$ cat config.mk
export PLATFORM = asap7
export DESIGN_NAME = uart_rx_param_flat
export DESIGN_NICKNAME = d
export VERILOG_FILES = /design/src/rtl/uart_pkg.sv /design/src/rtl/uart_rx_param_if.sv /design/src/rtl/uart_rx_sync.sv /design/src/rtl/uart_rx_param.sv /design/src/flat_wrapper.sv
export SDC_FILE = /design/constraint.sdc
export NUM_CORES = 1
export LEC_CHECK = 0
export ABC_AREA = 1
export ABC_CLOCK_PERIOD_IN_PS = 560
export BUFFER_PORTS_ARGS = -buffer_cell BUFx2_ASAP7_75t_R
export CAP_MARGIN = 20
export CELL_PAD_IN_SITES_DETAIL_PLACEMENT = 1
export CELL_PAD_IN_SITES_GLOBAL_PLACEMENT = 2
export CORE_UTILIZATION = 40
export CORNER = WC
export CTS_CLUSTER_DIAMETER = 50
export DETAILED_ROUTE_END_ITERATION = 10
export PLACE_DENSITY = 0.81
export REMOVE_ABC_BUFFERS = 1
export SETUP_SLACK_MARGIN = 40.0
export SLEW_MARGIN = 10
export SYNTH_ARGS = -nofsm -noshare
export SYNTH_HDL_FRONTEND = slang
export SYNTH_HIERARCHICAL = 1
export SYNTH_MINIMUM_KEEP_SIZE = 0
export SYNTH_SLANG_ARGS = --single-unit
$ cat constraint.sdc
# times in ps, capacitances in fF
create_clock -name clk -period 560 [get_ports clk]
set_input_delay 84 -clock clk [delete_from_list [all_inputs] [get_ports clk]]
set_output_delay 84 -clock clk [all_outputs]
set_load 2 [all_outputs]
$ cat src/rtl/uart_pkg.sv
// Shared UART definitions: receiver FSM states, parity-mode encodings, counter width helper.
// Latency: n/a (package only).
// Backpressure: n/a. Shared with the transmitter so both sides agree on parity-mode encodings.
package uart_pkg;

    typedef enum logic [2:0] {
        ST_IDLE   = 3'd0,
        ST_START  = 3'd1,
        ST_DATA   = 3'd2,
        ST_PARITY = 3'd3,
        ST_STOP   = 3'd4
    } state_t;

    localparam int PAR_NONE = 0;
    localparam int PAR_EVEN = 1;
    localparam int PAR_ODD  = 2;

    // Width of a counter that must hold 0..n-1 (never narrower than one bit).
    function automatic int cnt_w(input int n);
        return (n > 1) ? $clog2(n) : 1;
    endfunction

endpackage

$ cat src/rtl/uart_rx_param_if.sv
// Receiver-side bundle: line/tick/enable inputs, holding-register handshake, status flags.
// Latency: n/a (wiring only).
// Backpressure: rx_valid/rx_ready; master = receiver, slave = consumer/driver of the line.
interface uart_rx_param_if #(
    parameter int DATA_BITS = 8
);
    logic                 rx_ena;
    logic                 rx_in;
    logic                 os_tick;
    logic                 rx_ready;
    logic [DATA_BITS-1:0] rx_data;
    logic                 rx_valid;
    logic                 frame_err;
    logic                 parity_err;
    logic                 overrun_err;
    logic                 busy;

    modport master (
        input  rx_ena, rx_in, os_tick, rx_ready,
        output rx_data, rx_valid, frame_err, parity_err, overrun_err, busy
    );

    modport slave (
        output rx_ena, rx_in, os_tick, rx_ready,
        input  rx_data, rx_valid, frame_err, parity_err, overrun_err, busy
    );

endinterface

$ cat src/rtl/uart_rx_sync.sv
// Multi-flop synchroniser for the asynchronous rx line; resets to 1 (line idle).
// Latency: STAGES clk from i_async to o_sync.
// Backpressure: none. Ports: clk, rst (async, active-high), i_async, o_sync.
module uart_rx_sync #(
    parameter int STAGES = 2
) (
    input  logic clk,
    input  logic rst,
    input  logic i_async,
    output logic o_sync
);

    logic [STAGES-1:0] r_sync;

    always_ff @(posedge clk or posedge rst) begin
        if (rst) begin
            r_sync <= '1;
        end else begin
            r_sync <= {r_sync[STAGES-2:0], i_async};
        end
    end

    assign o_sync = r_sync[STAGES-1];

endmodule

$ cat src/rtl/uart_rx_param.sv
// Oversampling UART receiver: 3-sample majority per bit, optional parity, 1/2 stop bits.
// Latency: rx_valid 1 clk after the os_tick at the last stop-bit decision (+SYNC_STAGES on the line).
// Backpressure: single holding register; a frame completing while it is full and not read is dropped
// and flagged by a one-clk overrun_err. Ports: clk, rst (async, active-high), bus (master modport).
module uart_rx_param
    import uart_pkg::*;
#(
    parameter int DATA_BITS   = 8,
    parameter int OVERSAMPLE  = 16,
    parameter int PARITY_MODE = PAR_NONE,
    parameter int STOP_BITS   = 1,
    parameter int SYNC_STAGES = 2
) (
    input  logic            clk,
    input  logic            rst,
    uart_rx_param_if.master bus
);

    localparam int OSW = cnt_w(OVERSAMPLE);
    localparam int BCW = cnt_w(DATA_BITS);
    localparam int M   = OVERSAMPLE / 2;

    localparam logic [OSW-1:0] C_OS_S0     = OSW'(M - 1);
    localparam logic [OSW-1:0] C_OS_S1     = OSW'(M);
    localparam logic [OSW-1:0] C_OS_DEC    = OSW'(M + 1);
    localparam logic [OSW-1:0] C_OS_LAST   = OSW'(OVERSAMPLE - 1);
    localparam logic [BCW-1:0] C_DATA_LAST = BCW'(DATA_BITS - 1);
    localparam logic [BCW-1:0] C_STOP_LAST = BCW'(STOP_BITS - 1);

    state_t               r_state;
    state_t               w_state_nxt;
    logic [OSW-1:0]       r_os_cnt;
    logic [BCW-1:0]       r_bit_cnt;
    logic                 r_s0;
    logic                 r_s1;
    logic [DATA_BITS-1:0] r_shift;
    logic                 r_perr_acc;
    logic                 r_ferr_acc;
    logic [DATA_BITS-1:0] r_data;
    logic                 r_valid;
    logic                 r_ferr;
    logic                 r_perr;
    logic                 r_ovr;

    logic w_rx;
    logic w_maj;
    logic w_decide;
    logic w_wrap;
    logic w_done;
    logic w_load;
    logic w_take;
    logic w_par_bad;

    uart_rx_sync #(.STAGES(SYNC_STAGES)) u_sync (
        .clk     (clk),
        .rst     (rst),
        .i_async (bus.rx_in),
        .o_sync  (w_rx)
    );

    // Third sample is the live synchronised line at the decision tick.
    assign w_maj    = (r_s0 & r_s1) | (r_s0 & w_rx) | (r_s1 & w_rx);
    assign w_decide = bus.os_tick && (r_os_cnt == C_OS_DEC);
    assign w_wrap   = bus.os_tick && (r_os_cnt == C_OS_LAST);

    // Even parity wants data^parity == 0, odd wants 1.
    assign w_par_bad = (PARITY_MODE == PAR_ODD) ? ~((^r_shift) ^ w_maj) : ((^r_shift) ^ w_maj);

    always_comb begin
        w_state_nxt = r_state;
        w_done      = 1'b0;
        case (r_state)
            ST_IDLE: begin
                if (bus.os_tick && bus.rx_ena && !w_rx) begin
                    w_state_nxt = ST_START;
                end
            end
            ST_START: begin
                if (w_decide && w_maj) begin
                    w_state_nxt = ST_IDLE;          // false start: glitch shorter than half a bit
                end else if (w_wrap) begin
                    w_state_nxt = ST_DATA;
                end
            end
            ST_DATA: begin
                if (w_wrap && (r_bit_cnt == C_DATA_LAST)) begin
                    w_state_nxt = (PARITY_MODE == PAR_NONE) ? ST_STOP : ST_PARITY;
                end
            end
            ST_PARITY: begin
                if (w_wrap) begin
                    w_state_nxt = ST_STOP;
                end
            end
            ST_STOP: begin
                // Finish mid-bit so a back-to-back start edge is not missed.
                if (w_decide && (r_bit_cnt == C_STOP_LAST)) begin
                    w_state_nxt = ST_IDLE;
                    w_done      = 1'b1;
                end
            end
            default: w_state_nxt = ST_IDLE;
        endcase
    end

    always_ff @(posedge clk or posedge rst) begin
        if (rst) begin
            r_state <= ST_IDLE;
        end else begin
            r_state <= w_state_nxt;
        end
    end

    always_ff @(posedge clk or posedge rst) begin
        if (rst) begin
            r_os_cnt   <= '0;
            r_bit_cnt  <= '0;
            r_s0       <= 1'b0;
            r_s1       <= 1'b0;
            r_shift    <= '0;
            r_perr_acc <= 1'b0;
            r_ferr_acc <= 1'b0;
        end else if (bus.os_tick) begin
            if ((r_state == ST_IDLE) || (w_state_nxt == ST_IDLE)) begin
                r_os_cnt   <= '0;
                r_bit_cnt  <= '0;
                r_perr_acc <= 1'b0;
                r_ferr_acc <= 1'b0;
            end else begin
                r_os_cnt <= (r_os_cnt == C_OS_LAST) ? '0 : r_os_cnt + 1'b1;
                if (w_wrap) begin
                    r_bit_cnt <= (w_state_nxt != r_state) ? '0 : r_bit_cnt + 1'b1;
                end
                if (r_os_cnt == C_OS_S0) r_s0 <= w_rx;
                if (r_os_cnt == C_OS_S1) r_s1 <= w_rx;
                if (w_decide) begin
                    case (r_state)
                        ST_DATA:   r_shift    <= {w_maj, r_shift[DATA_BITS-1:1]};
                        ST_PARITY: r_perr_acc <= w_par_bad;
                        ST_STOP:   r_ferr_acc <= r_ferr_acc | ~w_maj;
                        default:   ;
                    endcase
                end
            end
        end
    end

    // Holding register: a same-clk read frees the slot for the completing frame.
    assign w_take = r_valid && bus.rx_ready;
    assign w_load = w_done && (!r_valid || bus.rx_ready);

    always_ff @(posedge clk or posedge rst) begin
        if (rst) begin
            r_data  <= '0;
            r_valid <= 1'b0;
            r_ferr  <= 1'b0;
            r_perr  <= 1'b0;
            r_ovr   <= 1'b0;
        end else begin
            r_ovr <= w_done && r_valid && !bus.rx_ready;
            if (w_load) begin
                r_data  <= r_shift;
                r_valid <= 1'b1;
                r_ferr  <= r_ferr_acc | ~w_maj;
                r_perr  <= r_perr_acc;
            end else if (w_take) begin
                r_valid <= 1'b0;
                r_ferr  <= 1'b0;
                r_perr  <= 1'b0;
            end
        end
    end

    assign bus.rx_data     = r_data;
    assign bus.rx_valid    = r_valid;
    assign bus.frame_err   = r_ferr;
    assign bus.parity_err  = r_perr;
    assign bus.overrun_err = r_ovr;
    assign bus.busy        = (r_state != ST_IDLE);

endmodule
$ cat src/flat_wrapper.sv
// flat-port wrapper written by rule: the top's interface ports become plain ports
module uart_rx_param_flat import uart_pkg::*;
#(
    parameter int DATA_BITS   = 8,
    parameter int OVERSAMPLE  = 16,
    parameter int PARITY_MODE = PAR_NONE,
    parameter int STOP_BITS   = 1,
    parameter int SYNC_STAGES = 2
)
  (clk, rst, bus_rx_ena, bus_rx_in, bus_os_tick, bus_rx_ready, bus_rx_data, bus_rx_valid, bus_frame_err, bus_parity_err, bus_overrun_err, bus_busy);
  uart_rx_param_if #(.DATA_BITS(DATA_BITS)) bus_i ();
  input  logic clk;
  input  logic rst;
  input wire logic [$bits(bus_i.rx_ena)-1:0] bus_rx_ena;
  input wire logic [$bits(bus_i.rx_in)-1:0] bus_rx_in;
  input wire logic [$bits(bus_i.os_tick)-1:0] bus_os_tick;
  input wire logic [$bits(bus_i.rx_ready)-1:0] bus_rx_ready;
  output wire logic [$bits(bus_i.rx_data)-1:0] bus_rx_data;
  output wire logic [$bits(bus_i.rx_valid)-1:0] bus_rx_valid;
  output wire logic [$bits(bus_i.frame_err)-1:0] bus_frame_err;
  output wire logic [$bits(bus_i.parity_err)-1:0] bus_parity_err;
  output wire logic [$bits(bus_i.overrun_err)-1:0] bus_overrun_err;
  output wire logic [$bits(bus_i.busy)-1:0] bus_busy;
  assign bus_i.rx_ena = bus_rx_ena;
  assign bus_i.rx_in = bus_rx_in;
  assign bus_i.os_tick = bus_os_tick;
  assign bus_i.rx_ready = bus_rx_ready;
  assign bus_rx_data = bus_i.rx_data;
  assign bus_rx_valid = bus_i.rx_valid;
  assign bus_frame_err = bus_i.frame_err;
  assign bus_parity_err = bus_i.parity_err;
  assign bus_overrun_err = bus_i.overrun_err;
  assign bus_busy = bus_i.busy;
  uart_rx_param #(.DATA_BITS(DATA_BITS), .OVERSAMPLE(OVERSAMPLE), .PARITY_MODE(PARITY_MODE), .STOP_BITS(STOP_BITS), .SYNC_STAGES(SYNC_STAGES)) u_core (.clk(clk), .rst(rst), .bus(bus_i));
endmodule
# After elaboration in Yosys (flattened, before gate mapping)
# Cells that the tools add are included.
[totals]
reg_bits = 36
input_bits = 6
out_inout_bits = 13
word_cells = 91
[op_classes]
addsub = 2
eq_ne = 10
mux = 24
bitwise = 9
reduce_logical = 32
[ops]
columns = ["operator", "n"]
rows = [
  ["3-bit 2-to-1 mux", 9],
  ["3-bit case mux with 5 select lines", 1],
  ["4-bit == test (second input constant)", 3],
  ["1-bit 2-to-1 mux", 12],
  ["3-bit AND reduction", 4],
  ["1-bit logical AND", 11],
  ["2-bit nonzero test", 5],
  ["3-bit logical NOT", 3],
  ["4-bit 2-to-1 mux", 2],
  ["8-bit parity", 1],
  ["3-bit by 2-bit == test with 1-bit output (second input constant)", 2],
  ["3-bit == test (second input constant)", 2],
  ["4-bit by 1-bit adder with 4-bit output (second input constant)", 1],
  ["4-bit by 3-bit == test with 1-bit output (second input constant)", 1],
  ["4-bit AND reduction", 1],
  ["3-bit by 1-bit adder with 3-bit output (second input constant)", 1],
  ["1-bit AND", 3],
  ["3-bit by 1-bit == test with 1-bit output (second input constant)", 1],
  ["1-bit logical NOT", 3],
  ["3-bit != test", 1],
  ["1-bit OR", 3],
  ["3-bit nonzero test", 1],
  ["1-bit logical OR", 2],
  ["1-bit NOT", 2],
  ["other kinds (2)", 2],
]

# Longest topological paths before layout
# Gate-level depths: netlist of run 1.
[logic_depth]
depth_word = 10
ltp_mapped = 12

# Cells and area by module
# The synthesis of run 1 kept the hierarchy.
[modules_own_cells]
columns = ["module", "n_inst", "cells_per_inst", "area_each_um2", "seq_area_each_um2"]
rows = [
  ["uart_rx_param", 1, 222, 30.356, 12.889],
  ["uart_rx_sync", 1, 6, 1.021, 0.758],
]

# Worst setup path before layout of run 1
# OpenSTA, ideal clock, no wires.
[synth_path]
path_type = "register to register"
start = "register u_core.r_os_cnt[3]"
end = "register u_core.r_s0"
setup_ps = 34.1
arrival_time_ps = 458.9
required_time_ps = 525.9
setup_slack_ps = 67.0
path_stages_with_launch = 11
synth_period_minus_slack_ps = 493.0
cell_sequence = "DFFASRHQNx1 > INVx2 > NAND3x1 > NOR2x2 > AOI21x1 > OAI21x1 > AND3x1 > AOI21x1 > NAND2x2 > NAND2x1 > OA21x2"
[synth_via]
elab_chain_cells = 9
[synth_rtl]
columns = ["item", "line", "text"]
rows = [
  ["start, declared", "uart_rx_param.sv:32", "logic [OSW-1:0] r_os_cnt;"],
  ["start signal, assigned", "uart_rx_param.sv:130", "r_os_cnt <= (r_os_cnt == C_OS_LAST) ? '0 : r_os_cnt + 1'b1;"],
  ["4-bit == test, on equally long branches", "uart_rx_param.sv:64, uart_rx_param.sv:63", ""],
  ["1-bit logical AND, on equally long branches", "uart_rx_param.sv:64, uart_rx_param.sv:63", ""],
  ["3-bit 2-to-1 mux, or another cell as far along", "uart_rx_param.sv:81", "end else if (w_wrap) begin"],
  ["3-bit 2-to-1 mux, on equally long branches", "uart_rx_param.sv:79, uart_rx_param.sv:86, uart_rx_param.sv:97", ""],
  ["3-bit case mux with 5 select lines", "uart_rx_param.sv:72", "case (r_state)"],
  ["3-bit logical NOT", "uart_rx_param.sv:124", "if ((r_state == ST_IDLE) || (w_state_nxt == ST_IDLE)) begin"],
  ["1-bit logical OR", "uart_rx_param.sv:124", ""],
  ["1-bit NOT (no line)", "-", ""],
  ["3-bit AND reduction (no line) *", "-", ""],
  ["end signal, assigned", "uart_rx_param.sv:134", "if (r_os_cnt == C_OS_S0) r_s0 <= w_rx;"],
  ["end, declared", "uart_rx_param.sv:34", "logic r_s0;"],
]
# Every way passes the cells marked *; elsewhere a longest branch is shown, timed or not.
# A chain may end at the register's enable or synchronous reset.

# Worst setup path in the final report of run 1
[layout_path]
start = "register u_core.r_os_cnt[1]"
end = "register u_core.r_ferr_acc"
[layout_via]
elab_chain_cells = 9
[layout_rtl]
columns = ["item", "line", "text"]
rows = [
  ["4-bit == test, on equally long branches", "uart_rx_param.sv:64, uart_rx_param.sv:63", ""],
  ["1-bit logical AND, on equally long branches", "uart_rx_param.sv:64, uart_rx_param.sv:63", ""],
  ["3-bit 2-to-1 mux, or another cell as far along", "uart_rx_param.sv:81", ""],
  ["3-bit 2-to-1 mux, on equally long branches", "uart_rx_param.sv:79, uart_rx_param.sv:86, uart_rx_param.sv:97", ""],
  ["3-bit case mux with 5 select lines *", "uart_rx_param.sv:72", ""],
  ["net u_core.w_state_nxt[1]", "uart_rx_param.sv:31", "state_t w_state_nxt;"],
  ["3-bit logical NOT *", "uart_rx_param.sv:124", ""],
  ["1-bit logical OR *", "uart_rx_param.sv:124", ""],
  ["2-bit nonzero test (no line)", "-", ""],
  ["3-bit AND reduction (no line)", "-", ""],
  ["end signal, assigned", "uart_rx_param.sv:140", "ST_STOP: r_ferr_acc <= r_ferr_acc | ~w_maj;"],
  ["end, declared", "uart_rx_param.sv:38", "logic r_ferr_acc;"],
]
# Mark *: on every way through the listed nets, which the timed path passes. The rest lies on a longest branch.

==> results of run 1 <==
[flip-flops by register name (all words and copies together) (netlist names)]
signal,count
u_core/bus.rx_valid,1
u_core/r_s0,1
u_core/bus.overrun_err,1
u_core/bus.frame_err,1
u_core/r_ferr_acc,1
u_core/r_s1,1
u_core/r_perr_acc,1
u_core/r_bit_cnt,3
u_core/bus.rx_data,8
u_core/r_shift,8
u_core/u_sync/r_sync,2
u_core/r_state,3
u_core/r_os_cnt,4
u_core/bus.parity_err,1
[metrics by stage]
stage	util (%)	cells	power, W	cell area (um2)
finish	49.6	365	0.000212	37.7
global route	49.6	365	0.000222	37.7
CTS	49.0	359	0.000209	37.3
detailed placement	47.0	343	0.000170	35.8
global placement	47.0	343	0.000170	35.8
floorplan	-	258	0.000157	32.3
[layout make-up]
cell class | count | area share, %
Clock buffer | 7 | 1.70
Clock inverter | 1 | 0.193
Timing Repair Buffer | 35 | 7.19
Multi-Input combinational cell | 139 | 39.4
Tie cell | 36 | 4.18
Sequential cell | 36 | 36.2
Tap cell | 64 | 4.95
Inverter | 47 | 6.15
[cell families (layout without fill, tap and decap cells)]
logic type / count (synthesis) / count (layout) / share of synthesized area [%]
compound gates: 56 / 56 / 18.8
xor+xnor: 8 / 8 / 4.09
fa+ha+maj: 2 / 2 / 0.836
buf+inv: 51 / 90 / 9.01
flops: 36 / 36 / 43.5
other cells: 2 / 36 / 0.279
simple gates: 73 / 73 / 23.5
[synth_stat cells]
cell type    instances  share of area (%)
BUFx3                3               0.84
NAND3x1              7                3.6
AND2x2               5                1.4
OR3x1                1               0.28
INVx1               37                5.2
INVx6                1               0.37
OR4x2                1               0.37
NAND2x2              3                1.4
BUFx12f              1               0.84
INVx3                3               0.70
AO21x1              20                5.6
OA21x2               5                1.6
MAJx2                2               0.84
NOR3x1               2                1.0
TIEHIx1              2               0.28
INVx2                6                1.1
XOR2x2               8                4.1
DFFASRHQNx1         36                 43
NAND2x1             15                4.2
NOR2x2               2               0.93
OAI21x1             18                6.7
AND3x1               6                1.7
NOR2x1              31                8.6
AOI21x1             12                4.5
OAI22x1              1               0.46
[worst max-delay path by stage]
stage	endpoint	slack, ps	cells past startpoint
global route	u_core/r_ferr_acc	38	11
detailed placement	u_core/r_bit_cnt[1]	34	10
CTS	u_core/r_perr_acc	48	9
finish	u_core/r_ferr_acc	58	11
global placement	u_core/r_bit_cnt[1]	33	9
floorplan	u_core/bus.parity_err	46	8
[what timing repair did]
| action | in CTS | in global routing |
|---|---|---|
| cloned | 0 | 0 |
| hold buffers | 2 | 0 |
| hold endpoints to repair | 3 | 0 |
| setup buffers | 6 | 6 |
| pin swaps | 3 | 4 |
| resized for setup | 1 | 0 |
| endpoints found under the setup margin | 5 | 6 |
[worst max-delay path, cell delays in order, from the launching register on]
cell         delay (ps)
DFFASRHQNx1         128
BUFx2                48
AND2x2               32
NAND3x1              30
NOR2x1               26
OAI21x1              21
AOI21x1              30
INVx2                22
OAI21x1              36
BUFx2                44
AO21x1               35
OAI21x1              18
[power groups by stage]
stage | sequential (W) | combinational [W] | clock (W)
finish | 0.0000727 | 0.000105 | 0.0000347
global route | 0.0000739 | 0.000111 | 0.0000372
CTS | 0.0000731 | 0.0000998 | 0.0000358
detailed placement | 0.0000754 | 0.0000947 | 0
global placement | 0.0000753 | 0.0000944 | 0
floorplan | 0.0000732 | 0.0000838 | 0
[routing by layer]
layer | routed length [um] | vias to the layer above | global-route usage (%)
M5 | 12 | 0 | 1.77
M4 | 22 | 13 | 1.91
M6 | 0 | 0 | 0
M1 | - | 815 | -
M7 | 0 | - | 0
M3 | 272 | 44 | 12.0
M2 | 225 | 1120 | 13.3
==> flow_summary.ini, run 1 <==
[pwr]
p_seq_share_pct = 34.3
vdd_drop_max_mv = 1.29
p_switching_w = 0.0000926
p_int_w = 0.000119
pwr-share-comb_pct = 49.3
pwr-share-clk_pct = 16.4
power.density_mw_per_mm2 = 5620
power_leakage_nw = 383
swShare_pct = 43.7

[placed_design]
dp_hpwl_um = 417
gp_congestion = 0.534
io_buffers = 18
dpl_worst_slack_ps = 33.6

[floorplanning]
core_area_um2 = 76.0
die_width_um = 10.9
die_h_um = 10.9
rows = 32
die-area_um2 = 118
pin_count = 19
start_util_pct = 41.3

[clock_network]
cts.htree.levels = 2
cts_buffer_depth = 2
cts_made_buffers = 5
numClockSinks = 36
clk_pin_slew_ps = 53
cts_root_buffer = BUFx2
insertion_delay_ps = 78
cts_tree = done

[route]
wirelength_um = 532
ant_nets = 0
drc_errors = 0
vias = 1992
vias_per_cell = 5.46
wl_per_cell_um = 1.46
firstDrtPassIters = 3
first_iter_violations = 23

[final_layout]
layout_common_cells = 38 x BUFx2, 36 x INVx1, 36 x DFFASRHQNx1, 36 x TIEHIx1, 31 x NOR2x1
antennaDiodeCount = 0
register_area_um2 = 13.6
fillers = 562
final_common_cell = BUFx2
drive_gt1_share_pct = 26.9
multi_input_area_um2 = 14.9
num-nets-final = 306
area_growth_pct = 20.2

[synthesis]
yosysSeqAreaShare_pct = 43.5
synth_cell_types = 25
syn_avg_cell_area_um2 = 0.138
synthCells = 228
ys_ff_latch = 36
yosysWarningCount = 34
syn_area_um2 = 31.4

[sta]
finalSetupViolations = 0
finalCritPeriodShare_pct = 89.7
rsz0062_at_grt = yes
maxSlewViolCount = 0
layout_min_cycle_time_ps = 502
hold_viol = 0
finalSetupTns_ps = 0
worst_slack_ps = 57.8
worst_slew_pin_slew_ps = 229
skew_ps = 8.51
timing.fmax_mhz = 1990
slew_headroom_pct = 28.3
holdWs_ps = 17.9

[global_route]
grt_first_pass_wirelength_um = 912
grt_max_degree = 35
grt-ovfl-total = 0
grt.total_usage_pct = 5.95
grt_pass1_vias = 1929

[run_status]
status = finished, final reports clean

[worst_setup_path]
crit_type = register to register
ff2ff_path_depth = 11
cp-startpoint = u_core/r_os_cnt[1]
end_kind = register
timing.rr.end = u_core/r_ferr_acc
regToRegStartpoint = u_core/r_os_cnt[1]
cp.arrival_ps = 551
cp-start-kind = register
cp_max_fo = 5
rrSetupSlack_ps = 58
critPathRequiredTime_ps = 609

[run]
drv_cap = 0

[worst_hold_path]
hp-class = input pin to asynchronous set/reset pin
(Power assumes the default switching activity.)
==> run 2, diff against run 1 <==
- CELL_PAD_IN_SITES_DETAIL_PLACEMENT: 1 -> default
- CELL_PAD_IN_SITES_GLOBAL_PLACEMENT: 2 -> default
- PLACE_DENSITY: 0.81 -> 0.6
- SYNTH_HIERARCHICAL: 1 -> default
- SYNTH_MINIMUM_KEEP_SIZE: 0 -> default
==> flow_summary.ini, run 2 <==
[run_status]
status = finished, final reports clean

[clock_network]
insertion_delay_ps = 77
numClockSinks = 36
clk_pin_slew_ps = 53
cts.htree.levels = 2
cts_root_buffer = BUFx2
cts_tree = done
cts_buffer_depth = 2
cts_made_buffers = 5

[pwr]
power.density_mw_per_mm2 = 4290
swShare_pct = 44.5
vdd_drop_max_mv = 1.34
p_seq_share_pct = 33.4
pwr-share-clk_pct = 21.1
p_int_w = 0.0000903
p_switching_w = 0.0000727
power_leakage_nw = 408
pwr-share-comb_pct = 45.5

[synthesis]
synth_cell_types = 27
synthCells = 231
dominantRegCellSynth = DFFASRHQNx1
synth.most_common_cell = INVx1
synthArstFlopShare_pct = 100
yosysSeqAreaShare_pct = 43.2
synth_top_area_share_pct = 43.2
yosys-top-cells-area = DFFASRHQNx1 43%, NAND2x1 8.0%, NOR2x1 7.2%
yosysWarningCount = 1
ys_top_cells_by_count = 38 x INVx1, 36 x DFFASRHQNx1, 29 x NAND2x1, 26 x NOR2x1, 20 x AO21x1
ys_ff_latch = 36
syn_avg_cell_area_um2 = 0.137
yosysTopAreaCell = DFFASRHQNx1
syn_area_um2 = 31.6

[global_route]
grt.total_usage_pct = 5.45
grt_first_pass_wirelength_um = 857
grt-ovfl-total = 0
grt_pass1_vias = 1889
grt_max_degree = 21

[placed_design]
dpl_worst_slack_ps = 30.6
dp_hpwl_um = 388
dp.cells = 351
gp_congestion = 0.505
io_buffers = 18

[sta]
worst_slack_ps = 56.5
slew_headroom_pct = 58.3
layout_min_cycle_time_ps = 503
finalSetupTns_ps = 0
finalSetupViolations = 0
finalCritPeriodShare_pct = 89.9
hold_viol = 0
timing.fmax_mhz = 1990
worst_slew_pin_slew_ps = 133
holdWs_ps = 21.9
maxSlewViolCount = 0
rsz0062_at_grt = yes
skew_ps = 8.68

[worst_setup_path]
cp.arrival_ps = 554
critPathRequiredTime_ps = 610
slowest_stage = DFFASRHQNx1
end_kind = register
path_cells = NAND2x1, NOR2x2, NAND2x2, OAI21x1, OAI21x1, AOI21x1, INVx3, OAI21x1, BUFx3, AOI21x1, NOR2x1, AOI21x1
max_stage_delay_ps = 130
cp-start-kind = register
cp_max_fo = 5
ff2ff_path_depth = 12
crit_type = register to register

[final_layout]
final_common_cell = BUFx2
final_cells = 371
area_growth_pct = 20.7
num-nets-final = 312
postLayoutCoreUtil_pct = 49.8
layout_common_cells = 38 x BUFx2, 37 x INVx1, 36 x DFFASRHQNx1, 36 x TIEHIx1, 29 x NAND2x1
fillers = 442
antennaDiodeCount = 0
drive_gt1_share_pct = 26.7

[route]
vias_per_cell = 5.50
ant_nets = 0
wl_per_cell_um = 1.35
firstDrtPassIters = 2
drc_errors = 0
vias = 2040
wirelength_um = 501
first_iter_violations = 46

[worst_hold_path]
hp-class = input pin to asynchronous set/reset pin

[floorplanning]
die-area_um2 = 118
rows = 32
die_h_um = 10.9
pin_count = 19
die_width_um = 10.9
core_area_um2 = 76.5
start_util_pct = 41.3

[run]
drv_cap = 0
-- run 2: changes by cell type in the layout (fill, tap and decap cells not counted), sizes merged, moves of 2 or more --
cell | before | now
NAND2 | 18 | 33
OAI21 | 18 | 12
AND3 | 6 | 4
XOR2 | 8 | 10
OR3 | 1 | 3
INV | 48 | 46
NAND3 | 7 | 2
BUF | 42 | 44
NOR2 | 33 | 30
-- run 2: area by class of cell --
cell class | instances | area [um2] | area share [%]
Multi-Input combinational cell | 145 | 15.3 | 40.0
Tap cell | 64 | 1.87 | 4.90
Tie cell | 36 | 1.57 | 4.13
Clock inverter | 1 | 0.0729 | 0.191
Clock buffer | 7 | 0.642 | 1.68
Inverter | 45 | 2.17 | 5.70
Sequential cell | 36 | 13.6 | 35.8
Timing Repair Buffer | 37 | 2.89 | 7.57
-- run 2: cell families after synthesis --
group	share of synthesized area [%]
AOI/OAI and AO/OA	17.3
xor gates and xnor gates	5.08
adders and majority gates	0.416
other	0.139
buffers and inverters	8.36
DFF	43.2
and+or+nand+nor	25.5
-- run 2: per-stage QoR --
stage               instance area, um2  total power [W]
floorplan                         32.6         0.000113
global placement                  36.3         0.000125
detailed placement                36.3         0.000125
CTS                               37.5         0.000161
global route                      38.1         0.000171
finish                            38.1         0.000163
-- run 2: critical path, delay by kind of cell (launching register included) --
kind / cells / cell delay (ps)
buffers and inverters: 2 / 62
AO/OA/AOI/OAI: 6 / 144
AND/OR/NAND/NOR: 4 / 140
flip-flops: 1 / 130
-- run 2: final timing paths --
check                                   startpoint                       to  slack (ps)
max in group asynchronous                      rst        u_core.r_state[2]         390
setup reg to reg                u_core.r_os_cnt[1]        u_core.r_perr_acc          57
setup / recovery                u_core.r_os_cnt[1]        u_core.r_perr_acc          57
hold / removal                                 rst   u_core.bus.overrun_err          22
hold reg to reg            u_core.u_sync.r_sync[0]  u_core.u_sync.r_sync[1]          70
min in group clk                         bus_rx_in  u_core.u_sync.r_sync[0]          25
-- run 2: repair_timing --
action                     in CTS  in global routing
hold buffers                    1                  0
pin swaps                       2                  5
setup endpoints to repair       6                  6
gates resized for setup         0                  1
hold endpoints to repair        1                  0
setup buffers                   5                  6
-- run 2: metal layers --
layer | wire, um | track usage, % | share of wire (%) | up-vias
M6 | 0 | 0 | 0 | 0
M3 | 243 | 10.8 | 49 | 63
M1 | - | - | - | 830
M5 | 9 | 1.28 | 1.8 | 0
M4 | 29 | 1.97 | 5.8 | 15
M2 | 218 | 12.6 | 44 | 1132
M7 | 0 | 0 | 0 | -
-- run 2: power by group through the flow --
stage                     Sequential, W  Clock (W)  Combinational (W)
after CTS                     0.0000549  0.0000354          0.0000705
after detailed placement      0.0000571          0          0.0000676
after floorplan               0.0000573          0          0.0000561
after global placement        0.0000571          0          0.0000676
final                         0.0000546  0.0000345          0.0000743
after global routing          0.0000552  0.0000372          0.0000785
==> run 3, diff against run 2 <==
- ABC_AREA: 1 -> default
- CORE_MARGIN: default -> 1.2
==> flow_summary.ini, run 3 <==
[clock_network]
cts_made_buffers = 5
cts_buffer_depth = 2
cts_root_buffer = BUFx2
cts_tree = done
numClockSinks = 36
clk_pin_slew_ps = 55
insertion_delay_ps = 80
cts.htree.levels = 2

[route]
wl_per_cell_um = 1.47
drt-m2-wl_um = 199
wirelength_um = 474
wl_m4_um = 27
route.m3.wl_um = 233
drc_errors = 0
ant_nets = 0
first_iter_violations = 35
firstDrtPassIters = 2
vias_per_cell = 5.86
vias = 1888

[synthesis]
yosys-top-cells-area = DFFASRHQNx1 47%, OA21x2 5.6%, AOI21x1 5.2%
yosysSeqAreaShare_pct = 47.0
ys_ff_latch = 36
dominantRegCellSynth = DFFASRHQNx1
synth.most_common_cell = DFFASRHQNx1
yosysTopAreaCell = DFFASRHQNx1
synthArstFlopShare_pct = 100
yosysWarningCount = 1
syn_avg_cell_area_um2 = 0.145
syn_area_um2 = 29.0
synthCells = 200
synth_top_area_share_pct = 47.0
ys_top_cells_by_count = 36 x DFFASRHQNx1, 32 x INVx1, 16 x OA21x2, 14 x AO21x1
synth_cell_types = 34

[final_layout]
antennaDiodeCount = 0
final_cells = 322
fillers = 354
num-nets-final = 267
design_area_um2 = 34.1
layout_common_cells = 36 x DFFASRHQNx1, 36 x TIEHIx1, 32 x BUFx2
postLayoutCoreUtil_pct = 50.0
drive_gt1_share_pct = 34.0
area_growth_pct = 17.5

[sta]
skew_ps = 8.14
finalSetupTns_ps = 0
maxSlewViolCount = 0
slew_headroom_pct = 43.3
holdWs_ps = 20.3
timing.fmax_mhz = 1970
layout_min_cycle_time_ps = 508
finalCritPeriodShare_pct = 90.6
finalSetupViolations = 0
hold_viol = 0
worst_slew_pin_slew_ps = 182
rsz0062_at_grt = no

[floorplanning]
core_area_um2 = 68.2
die-area_um2 = 119
start_util_pct = 42.5
die_h_um = 10.9
pin_count = 19
rows = 30
die_width_um = 10.9

[worst_setup_path]
end_kind = register
max_stage_delay_ps = 114
cp-start-kind = register
critPathRequiredTime_ps = 613
crit_type = register to register
slowest_stage = DFFASRHQNx1
cp_max_fo = 11
path_cells = BUFx6f, OR5x1, OR3x1, AOI21x1, OA31x2, OA21x2, AO221x1
ff2ff_path_depth = 7
cp.arrival_ps = 560

[run]
drv_cap = 0

[placed_design]
dp_hpwl_um = 349
io_buffers = 18
post_dp_cell_area_um2 = 32.9
dp.cells = 308
gp_congestion = 0.515

[pwr]
swShare_pct = 38.5
pwr-share-comb_pct = 47.0
p_int_w = 0.000134
p_seq_share_pct = 37.2
power_leakage_nw = 341
power.density_mw_per_mm2 = 6420
pwr-share-clk_pct = 15.8
p_switching_w = 0.0000843
vdd_drop_max_mv = 1.71

[worst_hold_path]
hp-class = input pin to register
hold_depth = 2

[global_route]
grt_first_pass_wirelength_um = 805
grt-ovfl-total = 0
grt.total_usage_pct = 5.18
grt_max_degree = 28
grt_pass1_vias = 1742

[run_status]
status = finished, final reports clean
## run 3: critical path: cells and delay by family (launching register included)
family / cells / cell delay [ps]
AOI/OAI and AO/OA: 4 / 191
DFF: 1 / 114
buffers and inverters: 1 / 41
and+or+nand+nor: 2 / 132
## run 3: repair_timing
item | CTS | global route
gates resized for setup | 0 | 0
hold buffers | 1 | 0
endpoints found under the setup margin | 1 | 9
setup buffers | 3 | 2
hold endpoints to repair | 1 | 0
## run 3: final timing paths
kind                       slack, ps                      end                    start
max                               52      u_core.r_bit_cnt[1]       u_core.r_os_cnt[2]
min                               20  u_core.u_sync.r_sync[0]                bus_rx_in
max reg2reg                       52      u_core.r_bit_cnt[1]       u_core.r_os_cnt[2]
min reg2reg                       69  u_core.u_sync.r_sync[1]  u_core.u_sync.r_sync[0]
max in group asynchronous        388      u_core.r_bit_cnt[1]                      rst
min in group asynchronous         38    u_core.bus.rx_data[6]                      rst
## run 3: metal layers
metal | part of all wire (%) | vias up | track usage [%]
M1 | - | 745 | -
M2 | 42 | 1056 | 11.5
M3 | 49 | 70 | 10.1
M4 | 5.7 | 15 | 1.93
M5 | 2.7 | 2 | 1.79
M6 | 0 | 0 | 0
M7 | 0 | - | 0
## run 3: cell families after synthesis
family | Yosys count | synth area share, %
XOR/XNOR | 8 | 4.42
adder cells (fa/ha/maj) | 2 | 0.904
other | 1 | 0.151
flip-flops | 36 | 47.0
buffers and inverters | 42 | 8.64
AND/OR/NAND/NOR | 59 | 19.7
AO/OA/AOI/OAI | 52 | 19.2
## run 3: area by class of cell
class / count / area, um2 / area share (%)
clock buffer: 7 / 0.612 / 1.79
clock inverter: 1 / 0.0875 / 0.256
inverter: 33 / 1.49 / 4.36
multi-input combinational: 121 / 12.8 / 37.6
sequential: 36 / 13.6 / 40.0
tap: 60 / 1.75 / 5.13
tie: 36 / 1.57 / 4.62
timing repair buffer: 28 / 2.13 / 6.24
## run 3: metrics by stage
stage	power, W	setup slack [ps]
finish	0.000219	52.5
CTS	0.000218	45.1
detailed placement	0.000183	49.4
global route	0.000229	40.6
floorplan	0.000168	48.0
global placement	0.000182	53.3
## run 3: power by group through the flow
| stage | logic (W) | clock network [W] | registers, W |
|---|---|---|---|
| detailed placement | 0.0000979 | 0 | 0.0000846 |
| CTS | 0.000100 | 0.0000352 | 0.0000824 |
| finish | 0.000103 | 0.0000346 | 0.0000814 |
| floorplan | 0.0000844 | 0 | 0.0000835 |
| global placement | 0.0000978 | 0 | 0.0000844 |
| global route | 0.000109 | 0.0000369 | 0.0000829 |
